`config.mk`:
```
export PLATFORM = asap7
export DESIGN_NAME = dsp_sub_arbiter
export DESIGN_NICKNAME = d
export VERILOG_FILES = /design/src/rtl/dsp_sub_arbiter.sv
export SDC_FILE = /design/constraint.sdc
export NUM_CORES = 1
export LEC_CHECK = 0
export BUFFER_PORTS_ARGS = -buffer_cell BUFx2_ASAP7_75t_R
export CORE_MARGIN = 1.2
export CORE_UTILIZATION = 49
export CORNER = TC
export CTS_BUF_LIST = BUFx16f_ASAP7_75t_R
export DETAILED_ROUTE_END_ITERATION = 12
export PLACE_DENSITY = 0.82
export SLEW_MARGIN = 25
export SYNTH_ARGS = -nofsm -noshare
export SYNTH_HDL_FRONTEND = slang
export SYNTH_SLANG_ARGS = --single-unit
```
`constraint.sdc`:
```
# times in ps, capacitances in fF
create_clock -name clock -period 760 [get_ports clock]
set_clock_uncertainty 10 [all_clocks]
set_input_delay 38 -clock clock [delete_from_list [all_inputs] [get_ports clock]]
set_output_delay 38 -clock clock [all_outputs]
set_load 1 [all_outputs]
```
`src/rtl/dsp_sub_arbiter.sv`:
```
// Round-robin arbiter feeding a shared two-lane subtract unit: up to two requesters
// are granted per cycle, and each requester's lane result is held in its own response slot.
module dsp_sub_arbiter_slot #(
  parameter int width = 24
) (
  input  logic             clock,
  input  logic             reset,
  input  logic             grant,
  input  logic             resp_ready,
  input  logic [width-1:0] y_in,
  output logic             resp_valid,
  output logic [width-1:0] resp_y
);
  // A new grant wins over a same-cycle accept, so the slot refills without a bubble.
  always_ff @(posedge clock) begin
    if (!reset) begin
      resp_valid <= 1'b0;
      resp_y     <= '0;
    end else if (grant) begin
      resp_valid <= 1'b1;
      resp_y     <= y_in;
    end else if (resp_ready) begin
      resp_valid <= 1'b0;
    end
  end
endmodule

module dsp_sub_arbiter #(
  parameter int width = 24,
  parameter int nreq  = 4
) (
  input  logic                  clock,
  input  logic                  reset,
  input  logic [nreq-1:0]       req_valid,
  output logic [nreq-1:0]       req_ready,
  input  logic [nreq*width-1:0] req_a,
  input  logic [nreq*width-1:0] req_b,
  output logic [width-1:0]      dsp_a0,
  output logic [width-1:0]      dsp_b0,
  output logic [width-1:0]      dsp_a1,
  output logic [width-1:0]      dsp_b1,
  input  logic [width-1:0]      dsp_y0,
  input  logic [width-1:0]      dsp_y1,
  output logic [nreq-1:0]       resp_valid,
  input  logic [nreq-1:0]       resp_ready,
  output logic [nreq*width-1:0] resp_y,
  output logic [15:0]           issue_count
);
  typedef struct packed {
    logic [width-1:0] a;
    logic [width-1:0] b;
  } lane_op_t;

  logic [nreq-1:0][width-1:0] a_arr, b_arr, y_arr;
  logic [nreq-1:0]            eligible, gnt0, gnt1;
  logic [1:0]                 rr, idx0, idx1, cand, last;
  logic                       hit0, hit1;
  logic [1:0]                 ngrant;
  logic [16:0]                cnt_sum;
  lane_op_t                   op0, op1;

  assign a_arr    = req_a;
  assign b_arr    = req_b;
  assign resp_y   = y_arr;
  assign eligible = req_valid & (~resp_valid | resp_ready) & {nreq{reset}};

  // Walk the requesters in rotation from rr; first hit takes lane 0, second lane 1.
  always_comb begin
    hit0 = 1'b0;
    hit1 = 1'b0;
    idx0 = '0;
    idx1 = '0;
    cand = '0;
    for (int k = 0; k < nreq; k++) begin
      cand = rr + 2'(k);
      if (eligible[cand]) begin
        if (!hit0) begin
          hit0 = 1'b1;
          idx0 = cand;
        end else if (!hit1) begin
          hit1 = 1'b1;
          idx1 = cand;
        end
      end
    end
  end

  always_comb begin
    gnt0 = '0;
    gnt1 = '0;
    op0  = '0;
    op1  = '0;
    if (hit0) begin
      gnt0[idx0] = 1'b1;
      op0.a      = a_arr[idx0];
      op0.b      = b_arr[idx0];
    end
    if (hit1) begin
      gnt1[idx1] = 1'b1;
      op1.a      = a_arr[idx1];
      op1.b      = b_arr[idx1];
    end
  end

  assign req_ready = gnt0 | gnt1;
  assign dsp_a0    = op0.a;
  assign dsp_b0    = op0.b;
  assign dsp_a1    = op1.a;
  assign dsp_b1    = op1.b;

  assign last    = hit1 ? idx1 : idx0;
  assign ngrant  = {1'b0, hit0} + {1'b0, hit1};
  assign cnt_sum = {1'b0, issue_count} + 17'(ngrant);

  always_ff @(posedge clock) begin
    if (!reset) begin
      rr          <= '0;
      issue_count <= '0;
    end else begin
      if (hit0) rr <= last + 2'd1;
      issue_count <= cnt_sum[16] ? 16'hFFFF : cnt_sum[15:0];
    end
  end

  for (genvar i = 0; i < nreq; i++) begin : g_slot
    dsp_sub_arbiter_slot #(.width(width)) u_slot (
      .clock      (clock),
      .reset      (reset),
      .grant      (req_ready[i]),
      .resp_ready (resp_ready[i]),
      .y_in       (gnt1[i] ? dsp_y1 : dsp_y0),
      .resp_valid (resp_valid[i]),
      .resp_y     (y_arr[i])
    );
  end
endmodule

```
## After elaboration in Yosys (flattened, before gate mapping)

Cells that the tools add are included.

| storage, ports and cells | value |
|---|---|
| register bits | 118 |
| bits of input ports | 250 |
| output and inout bits | 216 |
| logic and storage cells | 98 |

| operators by class | value |
|---|---|
| $add $sub $neg | 6 |
| order comparisons | 8 |
| muxes and demuxes | 63 |
| bitwise logic cells | 5 |
| reductions and logical operators | 6 |

Operators with widths:

| operator | number |
|---|---|
| $bmux 24 s2 | 4 |
| $mux 24 | 8 |
| $mux 48 | 2 |
| $mux 2 | 16 |
| $mux 1 | 24 |
| $lt 2x3->1 const B | 6 |
| $add 16x2->17 | 1 |
| $mux 16 | 1 |
| $and 4x4->4 | 2 |
| $bmux 1 s2 | 4 |
| $mux 4 | 2 |
| $or 4x4->4 | 2 |
| $reduce_bool 2->1 | 4 |
| $add 2x1->2 const B | 2 |
| $add 2x2->2 const B | 2 |
| $demux 1 s2 | 2 |
| $ge 2x1->1 const B | 2 |
| $not 4->4 | 1 |
| $add 1x1->2 | 1 |
| $logic_and 1x1->1 | 2 |

## Longest topological paths before layout

Gate-level depths: netlist (run 1).

| logic depth | value |
|---|---|
| word-level depth | 22 |
| mapped depth | 15 |
| depth with buffers taken out | 11 |

## By module

Synthesis (run 1) repeated with hierarchy kept, for this count alone.

| unflattened totals | value |
|---|---|
| cells, all modules | 1230 |
| area, all modules | 140.566 sq um |

Modules (own cells, without submodules):

| module | instances | cells an instance | area an instance (sq um) | seq. area each (sq um) |
|---|---|---|---|---|
| dsp_sub_arbiter | 1 | 706 | 76.472 | 5.249 |
| dsp_sub_arbiter_slot | 4 | 131 | 16.023 | 7.290 |

## Least setup slack after synthesis (run 1)

Ideal clock, no wire load.

| timing | value |
|---|---|
| kind | register to register |
| start point | reg g_slot[2].u_slot.resp_valid |
| end point | reg issue_count[15] |
| setup time | 20.3 ps |
| data arrival time | 483.4 ps |
| data required time | 729.7 ps |
| slack | 246.4 ps |
| stages on the path, launching flop included | 15 |
| path buffers | 3 |
| period minus slack after synthesis | 513.6 ps |
| cell sequence | DFFHQNx1 -> OA211x2 -> BUFx6f -> BUFx3 -> OR3x1 -> OA21x2 -> INVx2 -> BUFx2 -> FAx1 -> INVx1 -> OR5x1 -> OR3x1 -> OR3x1 -> INVx1 -> AO22x1 |

| between the ends | value |
|---|---|
| word-level cells in the longest chain between the ends | 16 |
| elaborated cells on any way between the ends | 25 |
| classes of those cells | 2 x add/sub; 19 x mux; 4 x bitwise |

RTL lines:

| element | line | text |
|---|---|---|
| start: declaration | 11 | `output logic resp_valid,` |
| start signal: assignment | 17 | `resp_valid <= 1'b0;` |
| start signal: assignment | 20 | `resp_valid <= 1'b1;` |
| start signal: assignment | 23 | `resp_valid <= 1'b0;` |
| $not 4->4 * | 65 | `assign eligible = req_valid & (~resp_valid \| resp_ready) & {nreq{reset}};` |
| $or 4x4->4 * | 65 |  |
| $and 4x4->4 * (2 in series) | 65 |  |
| $bmux 1 s2 | 76 | `if (eligible[cand]) begin` |
| $mux 1 (implied by the code) | 76 |  |
| $mux 1 | 76 |  |
| $mux 1 | 77 | `if (!hit0) begin` |
| $mux 1 | 76 |  |
| $mux 1 | 77 |  |
| $mux 1 | 76 |  |
| $mux 1 | 77 |  |
| $mux 1 | 76 |  |
| $add 1x1->2 * | 112 | `assign ngrant = {1'b0, hit0} + {1'b0, hit1};` |
| $add 16x2->17 * | 113 | `assign cnt_sum = {1'b0, issue_count} + 17'(ngrant);` |
| $mux 16 * | 121 | `issue_count <= cnt_sum[16] ? 16'hFFFF : cnt_sum[15:0];` |
| end signal: assignment | 121 |  |
| end: declaration | 47 | `output logic [15:0] issue_count` |

Mark *: on every way between the ends. The rest lies on a longest branch, timed or not. The select of a mux whose other input is x is not followed.
A chain may end at the register's enable or synchronous reset.

## Final worst setup path (run 1)

| timing | value |
|---|---|
| start point | reg rr[1] |
| end point | out dsp_a1[1] |

| between the ends | value |
|---|---|
| word-level cells in the longest chain between the ends | 14 |
| elaborated cells on any way between the ends | 31 |
| classes of those cells | 3 x add/sub; 28 x mux |

RTL lines:

| element | line | text |
|---|---|---|
| start: declaration | 56 | `logic [1:0] rr, idx0, idx1, cand, last;` |
| start signal: assignment | 120 | `if (hit0) rr <= last + 2'd1;` |
| parallel branches: the longest is 13 deep, another holds $add 2x1->2 | n/a |  |
| $mux 48 * | 98 | `if (hit1) begin` |
| end: declaration | 40 | `output logic [width-1:0] dsp_a1,` |

Mark *: on every way between the ends. The select of a mux whose other input is x is not followed.

==> metrics.cfg, run 1 <==
[placed_design]
gp_congestion = 0.601
io_buffers = 465
hpwl_um = 3400

[timing]
finalHoldViolCount = 0
finalSetupViolCount = 0
whs_ps = 4.82
setup_tns_ps = 0
rsz0062_at_grt = false
max_freq_ghz = 1.53
min_period_ps = 654
period_share = 0.860
drv_slew = 0
max-slew-margin-rel = 0.336
worst-slew-pin-transition_ps = 212

[pwr]
switching_power_mw = 0.242
pwr_density_cell_nw_per_um2 = 4690
p_int_mw = 0.568
power_frac_comb = 0.361
leakage_nw = 169
ir_drop_mv = 3.43
switching_share = 0.298
seqPwrFrac = 0.283
clkPwrFrac = 0.356

[synth]
yosys-top-cells-area = DFFHQNx1 (25%), AO222x2 (12%), OA211x2 (8.8%), OA21x2 (7.1%), AND2x2 (6.0%)
synth_fp_nets = 1386
ys_warn_count = 1
syn_avg_cell_area_um2 = 0.119
yosysTopAreaCell = DFFHQNx1
syn_inst = 1135
synth.distinct_cells = 34
mappedNetlistArea_um2 = 136
synth.yosys.seq_area_share = 0.254
synth_top_area_share = 0.254
synth-seq-cells = 118

[clock_tree]
cts_num_sinks = 118
root_buffer = BUFx16f
clkSlewWorstSetupHoldPaths_ps = 12
clk_latency_ps = 60
ctsHtreeMaxLevel = 4
tritoncts = done
clock_path_buffers = 2
cts_buffers = 17

[global_route]
track_usage = 0.149
grt_pass1_wl_um = 6910
grt_pass1_vias = 12300
overflow = 0
grt_max_degree = 110

[min_path]
hold_class = input port to flip-flop
worstHoldEndpoint = g_slot[1].u_slot.resp_y[19]$_SDFFE_PN0P_
whs_path_depth = 2
min-delay-start = dsp_y1[19]

[worst_setup_path]
worstPathArrival_ps = 606
setup.worst_path.start_class = flip-flop
worstSetupPathType = flip-flop to output pin
r2r_cells = 6
end_kind = output pin
critical_path.max_fanout = 45
r2r-end = g_slot[2].u_slot.resp_y[12]$_SDFFE_PN0P_
r2r_start = rr[1]$_SDFFE_PN0P_
r2r_slack_ps = 180
required_ps = 712

[routing]
via_count = 14100
avgRoutedWirePerCell_um = 2.92
viasPerCell = 8.60
drt_first_pass_iters = 6
drt-total-wl_um = 4790
drc = 0
drtIter0Drc = 462
m3WireLength_um = 2110
wl_m4_um = 852
postRouteAntennaNets = 0
wl_m2_um = 1460

[floorplanning]
die_w_um = 19.0
start_util = 0.497
die-area_um2 = 362
die_y_um = 19.0
row_count = 61
core_area_um2 = 273
io_pins = 466

[final_layout]
antenna_cells = 0
area_growth_pct = 27.5
nets = 1756
drive_gt1_frac = 0.643

[status]
run_status = complete, no violations

[job]
cap_violations = 0

[registers in the layout, summed over array words and instances (netlist names)]
register,cells
g_slot.u_slot.resp_valid,4
g_slot.u_slot.resp_y,96
issue_count,16
rr,2
[metrics by stage]
stage	utilization	instances	power [mW]	instance area (um2)	worst slack (ps)
after global placement	0.598	1599	0.517	163	190
after floorplan	-	1135	0.436	136	246
after detailed placement	0.598	1599	0.519	163	183
after global routing	0.633	1640	0.828	173	94.5
final	0.633	1640	0.810	173	106
after CTS	0.625	1632	0.805	171	117
[logic make-up (layout without fill, tap and decap cells)]
logic type / Yosys count / in the layout / share of synthesized area
simple gates: 300 / 300 / 0.195
flops: 118 / 118 / 0.254
buf+inv: 262 / 645 / 0.124
xor+xnor: 10 / 10 / 0.0118
compound gates: 443 / 443 / 0.414
fa+ha+maj: 2 / 2 / 0.00247
[cell usage in the layout (no fill, tap or decap), types with 23 or more instances in the layout]
cell / n
AND2x2: 93
AND3x1: 26
AO21x1: 37
AO221x1: 25
AO222x2: 96
AO32x1: 61
BUFx16f: 23
BUFx2: 466
DFFHQNx1: 118
INVx1: 124
NAND2x1: 37
NOR2x1: 35
OA211x2: 102
OA21x2: 95
OR2x2: 53
OR3x1: 50
[Yosys cell counts, drive strengths merged]
library cell,number
AOI211,1
AOI21,2
XNOR2,8
AO221,26
DFFHQN,118
OR4,2
OA21,95
NOR3,1
NAND2,37
AO32,61
OR3,50
OR5,3
AO31,1
FA,1
BUF,137
OAI21,12
OA211,102
OAI22,4
AO22,3
OR2,53
OA221,1
AO21,38
NOR2,35
AO222,96
INV,125
AND2,93
MAJ,1
XOR2,2
AND3,26
OA31,1
[worst max-delay path by stage]
| stage | cells past startpoint | startpoint | slack [ps] | endpoint |
|---|---|---|---|---|
| final | 8 | rr[1]$_SDFFE_PN0P_ | 106 | dsp_a1[1] |
| after global routing | 8 | rr[1]$_SDFFE_PN0P_ | 94 | dsp_b1[11] |
| after CTS | 8 | rr[1]$_SDFFE_PN0P_ | 117 | dsp_b1[19] |
| after detailed placement | 10 | reset | 183 | dsp_b1[19] |
| after global placement | 10 | reset | 190 | dsp_b1[11] |
| after floorplan | 14 | g_slot[2].u_slot.resp_valid$_SDFFE_PN0P_ | 246 | issue_count[15]$_SDFF_PN0_ |
[area by class of cell]
| class | count | area, um2 |
|---|---|---|
| fill | 1430 | 100 |
| multi-input combinational | 755 | 84.5 |
| sequential | 118 | 34.4 |
| tap | 122 | 3.56 |
| inverter | 125 | 5.50 |
| clock buffer | 21 | 6.74 |
| clock inverter | 11 | 0.773 |
| timing repair buffer | 488 | 37.4 |
[routing by layer]
metal,share of wire,up-vias,global-route usage
M2,0.30,7131,0.323
M5,0.079,4,0.0607
M4,0.18,397,0.0687
M3,0.44,1576,0.280
M1,-,5002,-
M6,0.00063,0,0
M7,0,-,0
[power groups by stage]
stage | registers [mW] | clock network [mW] | logic [mW]
3_3_place_gp | 0.234 | 0 | 0.284
4_1_cts | 0.230 | 0.288 | 0.287
2_1_floorplan | 0.231 | 0 | 0.205
6_report | 0.230 | 0.288 | 0.292
5_1_grt | 0.230 | 0.294 | 0.303
3_5_place_dp | 0.234 | 0 | 0.286
[critical path, cell delays in order, from the launching register on]
cell      delay [ps]
DFFHQNx1         107
INVx1            100
AND2x2            49
AO221x1           36
AO21x1            52
BUFx3             62
AO32x1            52
AO222x2           43
BUFx2             22
[timing repair]
action                    in CTS  in global routing
gates resized for setup        0                  0
setup buffers                  0                  0
hold endpoints to repair       1                  0
hold buffers                   1                  0
(Power assumes the default switching activity.)
==> run 2: changes to the inputs <==
==> constraint.sdc (replaced) <==
# times in ps, capacitances in fF
create_clock -name clock -period 840 [get_ports clock]
set_clock_uncertainty 10 [all_clocks]
set_input_delay 42 -clock clock [delete_from_list [all_inputs] [get_ports clock]]
set_output_delay 42 -clock clock [all_outputs]
set_load 1 [all_outputs]
==> run 2 against run 1 <==
Against the previous run: critical path depth is the same; sequential power decreased by 9.6%; wire length shrank 0.48%; critical path type unchanged; critical endpoint is now dsp_a0[12].
==> metrics.cfg, run 2 (synthesized netlist as in run 1, its figures left out) <==
[status]
run_status = complete, no violations

[routing]
postRouteAntennaNets = 0
viasPerCell = 8.72
drtIter0Drc = 552
via_count = 14200
drc = 0
drt_first_pass_iters = 5
avgRoutedWirePerCell_um = 2.93
drt-total-wl_um = 4770

[final_layout]
largest_reg_flops = 96
design_area_um2 = 169
instances_no_fill = 1629
final_cell_mix = BUFx2 (465), INVx1 (126), DFFHQNx1 (118)
nFillCells = 1398
reg_top3 = g_slot.u_slot.resp_y x96, issue_count x16, g_slot.u_slot.resp_valid x4
final_common_cell = BUFx2
drive_gt1_frac = 0.639
area_growth_pct = 24.9
regMostFlops = g_slot.u_slot.resp_y
nets = 1746
antenna_cells = 0
multi_input_area_um2 = 84.5
seqCellArea_um2 = 34.4

[worst_setup_path]
critical_path.max_fanout = 68
worstSetupPathType = flip-flop to output pin
worstPathArrival_ps = 676
cp_slowest_cell = OA211x2
path_cells = OA211x2 > BUFx6f > NOR2x1 > OA221x2 > BUFx3 > AO222x2 > OA21x2 > BUFx2
required_ps = 788
slowest_delay_ps = 96
setup.worst_path.start_class = flip-flop
end_kind = output pin

[min_path]
hold_class = input port to flip-flop

[floorplanning]
die_y_um = 19.0
die-area_um2 = 362
die_w_um = 19.0
core_area_um2 = 273
io_pins = 466
row_count = 61
start_util = 0.497

[global_route]
grt_pass1_wl_um = 6940
grt_pass1_vias = 12300
grt_max_degree = 110
track_usage = 0.149
overflow = 0

[timing]
max_freq_ghz = 1.37
worst-slew-pin-transition_ps = 243
min_period_ps = 728
period_share = 0.867
drv_slew = 0
max-slew-margin-rel = 0.241
setup_tns_ps = 0
finalHoldViolCount = 0
rsz0062_at_grt = false
finalSetupViolCount = 0

[pwr]
leakage_nw = 162
ir_drop_mv = 2.39
pwr_density_cell_nw_per_um2 = 4090
p_total_mw = 0.693

[clock_tree]
root_buffer = BUFx16f
cts_num_sinks = 118
clock_path_buffers = 2
cts_setup_buffers = 0
cts_buffers = 17
ctsHtreeMaxLevel = 4
clkSlewWorstSetupHoldPaths_ps = 11
tritoncts = done
hold_buffers = 0
ctsResizeCount = 0
clk_latency_ps = 61

[job]
cap_violations = 0

[placed_design]
place_area_um2 = 163
dpl.cell_count = 1598
gp_congestion = 0.601
io_buffers = 465
hpwl_um = 3390

## run 2: cell types whose count changed in the layout (fill, tap and decap cells not counted), sizes merged
cell	before	now
INV	136	139
BUF	509	495
## run 2: final timing paths
kind                                             from                                  endpoint  slack [ps]  cells after the start
max reg2reg  g_slot[2].u_slot.resp_valid$_SDFFE_PN0P_  g_slot[3].u_slot.resp_y[11]$_SDFFE_PN0P_         188                      8
min reg2reg  g_slot[2].u_slot.resp_valid$_SDFFE_PN0P_  g_slot[2].u_slot.resp_valid$_SDFFE_PN0P_          71                      2
min                                     resp_ready[2]  g_slot[2].u_slot.resp_valid$_SDFFE_PN0P_           3                      3
max          g_slot[2].u_slot.resp_valid$_SDFFE_PN0P_                                dsp_a0[12]         112                      8
## run 2: per-stage QoR
step                      hold slack, ps  setup slack [ps]   util
after floorplan                     49.0               326      -
after CTS                           3.18               182  0.620
after global placement              67.3               222  0.597
final                               3.47               112  0.620
after global routing                3.80               104  0.620
after detailed placement            67.5               219  0.597
## run 2: layout make-up
class                   instances  share of cell area
multi-input cells             755               0.499
repair buffers                478               0.207
flip-flops and latches        118               0.203
inverters                     125              0.0324
clock buffers                  17              0.0322
well taps                     122              0.0210
clock inverters                14             0.00525
## run 2: critical path: cells and delay by family (launching register included)
family                 cells  cell delay (ps)
and+or+nand+nor            1               38
AOI/OAI and AO/OA          4              272
buffers and inverters      3              148
DFF                        1               59
## run 2: power breakdown
part | total, mW | internal (mW) | switching [mW] | leakage (nW)
clock | 0.224 | 0.142 | 0.0818 | 9.54
combinational | 0.261 | 0.141 | 0.120 | 126
sequential | 0.208 | 0.197 | 0.0112 | 26.4
## run 2: layer usage
metal | wire [um] | up-vias | share of wire | global-route usage
M4 | 902 | 343 | 0.19 | 0.0685
M2 | 1430 | 7182 | 0.30 | 0.332
M7 | 0 | - | 0 | 0
M3 | 2050 | 1707 | 0.43 | 0.271
M1 | - | 4981 | - | -
M5 | 385 | 0 | 0.081 | 0.0668
M6 | 0 | 0 | 0 | 0
==> run 3: changes to the inputs <==
==> constraint.sdc (replaced) <==
# times in ps, capacitances in fF
create_clock -name clock -period 840 [get_ports clock]
set_clock_uncertainty 10 [all_clocks]
set_input_delay 168 -clock clock [delete_from_list [all_inputs] [get_ports clock]]
set_output_delay 168 -clock clock [all_outputs]
set_load 1 [all_outputs]
==> run 3 against run 2 <==
Against the previous run: final cell count grew 0.68%; clock power grew 9.8%; critical path depth is the same.
==> metrics.cfg, run 3 (synthesized netlist as in run 1, its figures left out) <==
[final_layout]
instances_no_fill = 1640
final_cell_mix = BUFx2 (465), INVx1 (124), DFFHQNx1 (118)
drive_gt1_frac = 0.643
nFillCells = 1395
final_common_cell = BUFx2
area_growth_pct = 26.5
nets = 1756
utilization = 0.628
design_area_um2 = 172
reg_top3 = g_slot.u_slot.resp_y x96, issue_count x16, g_slot.u_slot.resp_valid x4
antenna_cells = 0
largest_reg_flops = 96
regMostFlops = g_slot.u_slot.resp_y

[routing]
drc = 0
viasPerCell = 8.78
drt_first_pass_iters = 5
drtIter0Drc = 453
via_count = 14400
drt-total-wl_um = 4790
avgRoutedWirePerCell_um = 2.92
postRouteAntennaNets = 0

[timing]
max_freq_ghz = 1.30
worst-slew-pin-transition_ps = 212
finalHoldViolCount = 0
min_period_ps = 769
setup_tns_ps = 0
fin_ws_ps = 71.3
finalSetupViolCount = 0
drv_slew = 0
whs_ps = 70.5
period_share = 0.915
max-slew-margin-rel = 0.337
rsz0062_at_grt = false

[worst_setup_path]
end_kind = output pin
cp-startpoint = reset
worstSetupPathType = input port to output pin
required_ps = 662
worstPathArrival_ps = 591
r2r_start = rr[1]$_SDFFE_PN0P_
setup.worst_path.start_class = input port
critical_path.max_fanout = 50

[pwr]
ir_drop_mv = 2.38
p_total_mw = 0.716
pwr_density_cell_nw_per_um2 = 4170
leakage_nw = 166

[global_route]
track_usage = 0.149
overflow = 0
grt_max_degree = 111
grt_pass1_vias = 12600
grt_pass1_wl_um = 6950

[floorplanning]
io_pins = 466
row_count = 61
core_area_um2 = 273
start_util = 0.497
die_y_um = 19.0
die-area_um2 = 362
die_w_um = 19.0

[clock_tree]
root_buffer = BUFx16f
clock_path_buffers = 2
clk_latency_ps = 60
cts_buffers = 17
hold_buffers = 0
cts_num_sinks = 118
ctsResizeCount = 0
clkSlewWorstSetupHoldPaths_ps = 12
ctsHtreeMaxLevel = 4
tritoncts = done
cts_setup_buffers = 0

[status]
run_status = complete, no violations

[placed_design]
hpwl_um = 3450
dp_slack_ps = 89.1
gp_congestion = 0.595
dpl.cell_count = 1606
place_area_um2 = 164
io_buffers = 465

[min_path]
hold_class = flip-flop to flip-flop
min-delay-start = g_slot[2].u_slot.resp_valid$_SDFFE_PN0P_

[job]
cap_violations = 0

run 3: changes by cell type in the layout (fill, tap and decap cells not counted):
cell / previous run / this run
BUFx6f: 1 / 4
INVx1: 126 / 124
INVx3: 5 / 4
BUFx16f: 17 / 21
INVx5: 1 / 3
BUFx3: 12 / 17
run 3: path summary, 6_finish.rpt:
| path | to | slack [ps] | depth (start not counted) |
|---|---|---|---|
| setup / recovery | dsp_b1[7] | 71 | 8 |
| hold / removal | g_slot[2].u_slot.resp_valid$_SDFFE_PN0P_ | 71 | 2 |
| setup reg to reg | g_slot[2].u_slot.resp_y[0]$_SDFFE_PN0P_ | 233 | 7 |
| hold reg to reg | g_slot[2].u_slot.resp_valid$_SDFFE_PN0P_ | 71 | 2 |
run 3: worst max-delay path: stages:
cell and delay, ps:
BUFx2 34, OA211x2 88, AND2x2 39, AO32x1 30
AO21x2 76, AO32x1 61, AO222x2 43, BUFx2 22
run 3: metal layers:
metal	wire length (um)	GRT usage	vias up
M1	-	-	5002
M2	1400	0.331	7256
M3	2080	0.272	1746
M4	879	0.0629	393
M5	420	0.0735	4
M6	0	0	2
M7	0	0	-
run 3: power breakdown:
part | total, mW | leakage [nW] | switching (mW) | internal (mW)
registers | 0.208 | 26.4 | 0.0113 | 0.197
clock network | 0.246 | 10.7 | 0.0866 | 0.159
logic | 0.262 | 128 | 0.120 | 0.142
run 3: layout make-up:
cell class / count / area (um2) / share of cell area
Clock buffer: 19 / 6.09 / 0.0355
Tap cell: 122 / 3.56 / 0.0207
Clock inverter: 13 / 0.933 / 0.00544
Timing Repair Buffer: 488 / 36.6 / 0.213
Inverter: 125 / 5.50 / 0.0320
Sequential cell: 118 / 34.4 / 0.201
Multi-Input combinational cell: 755 / 84.5 / 0.492
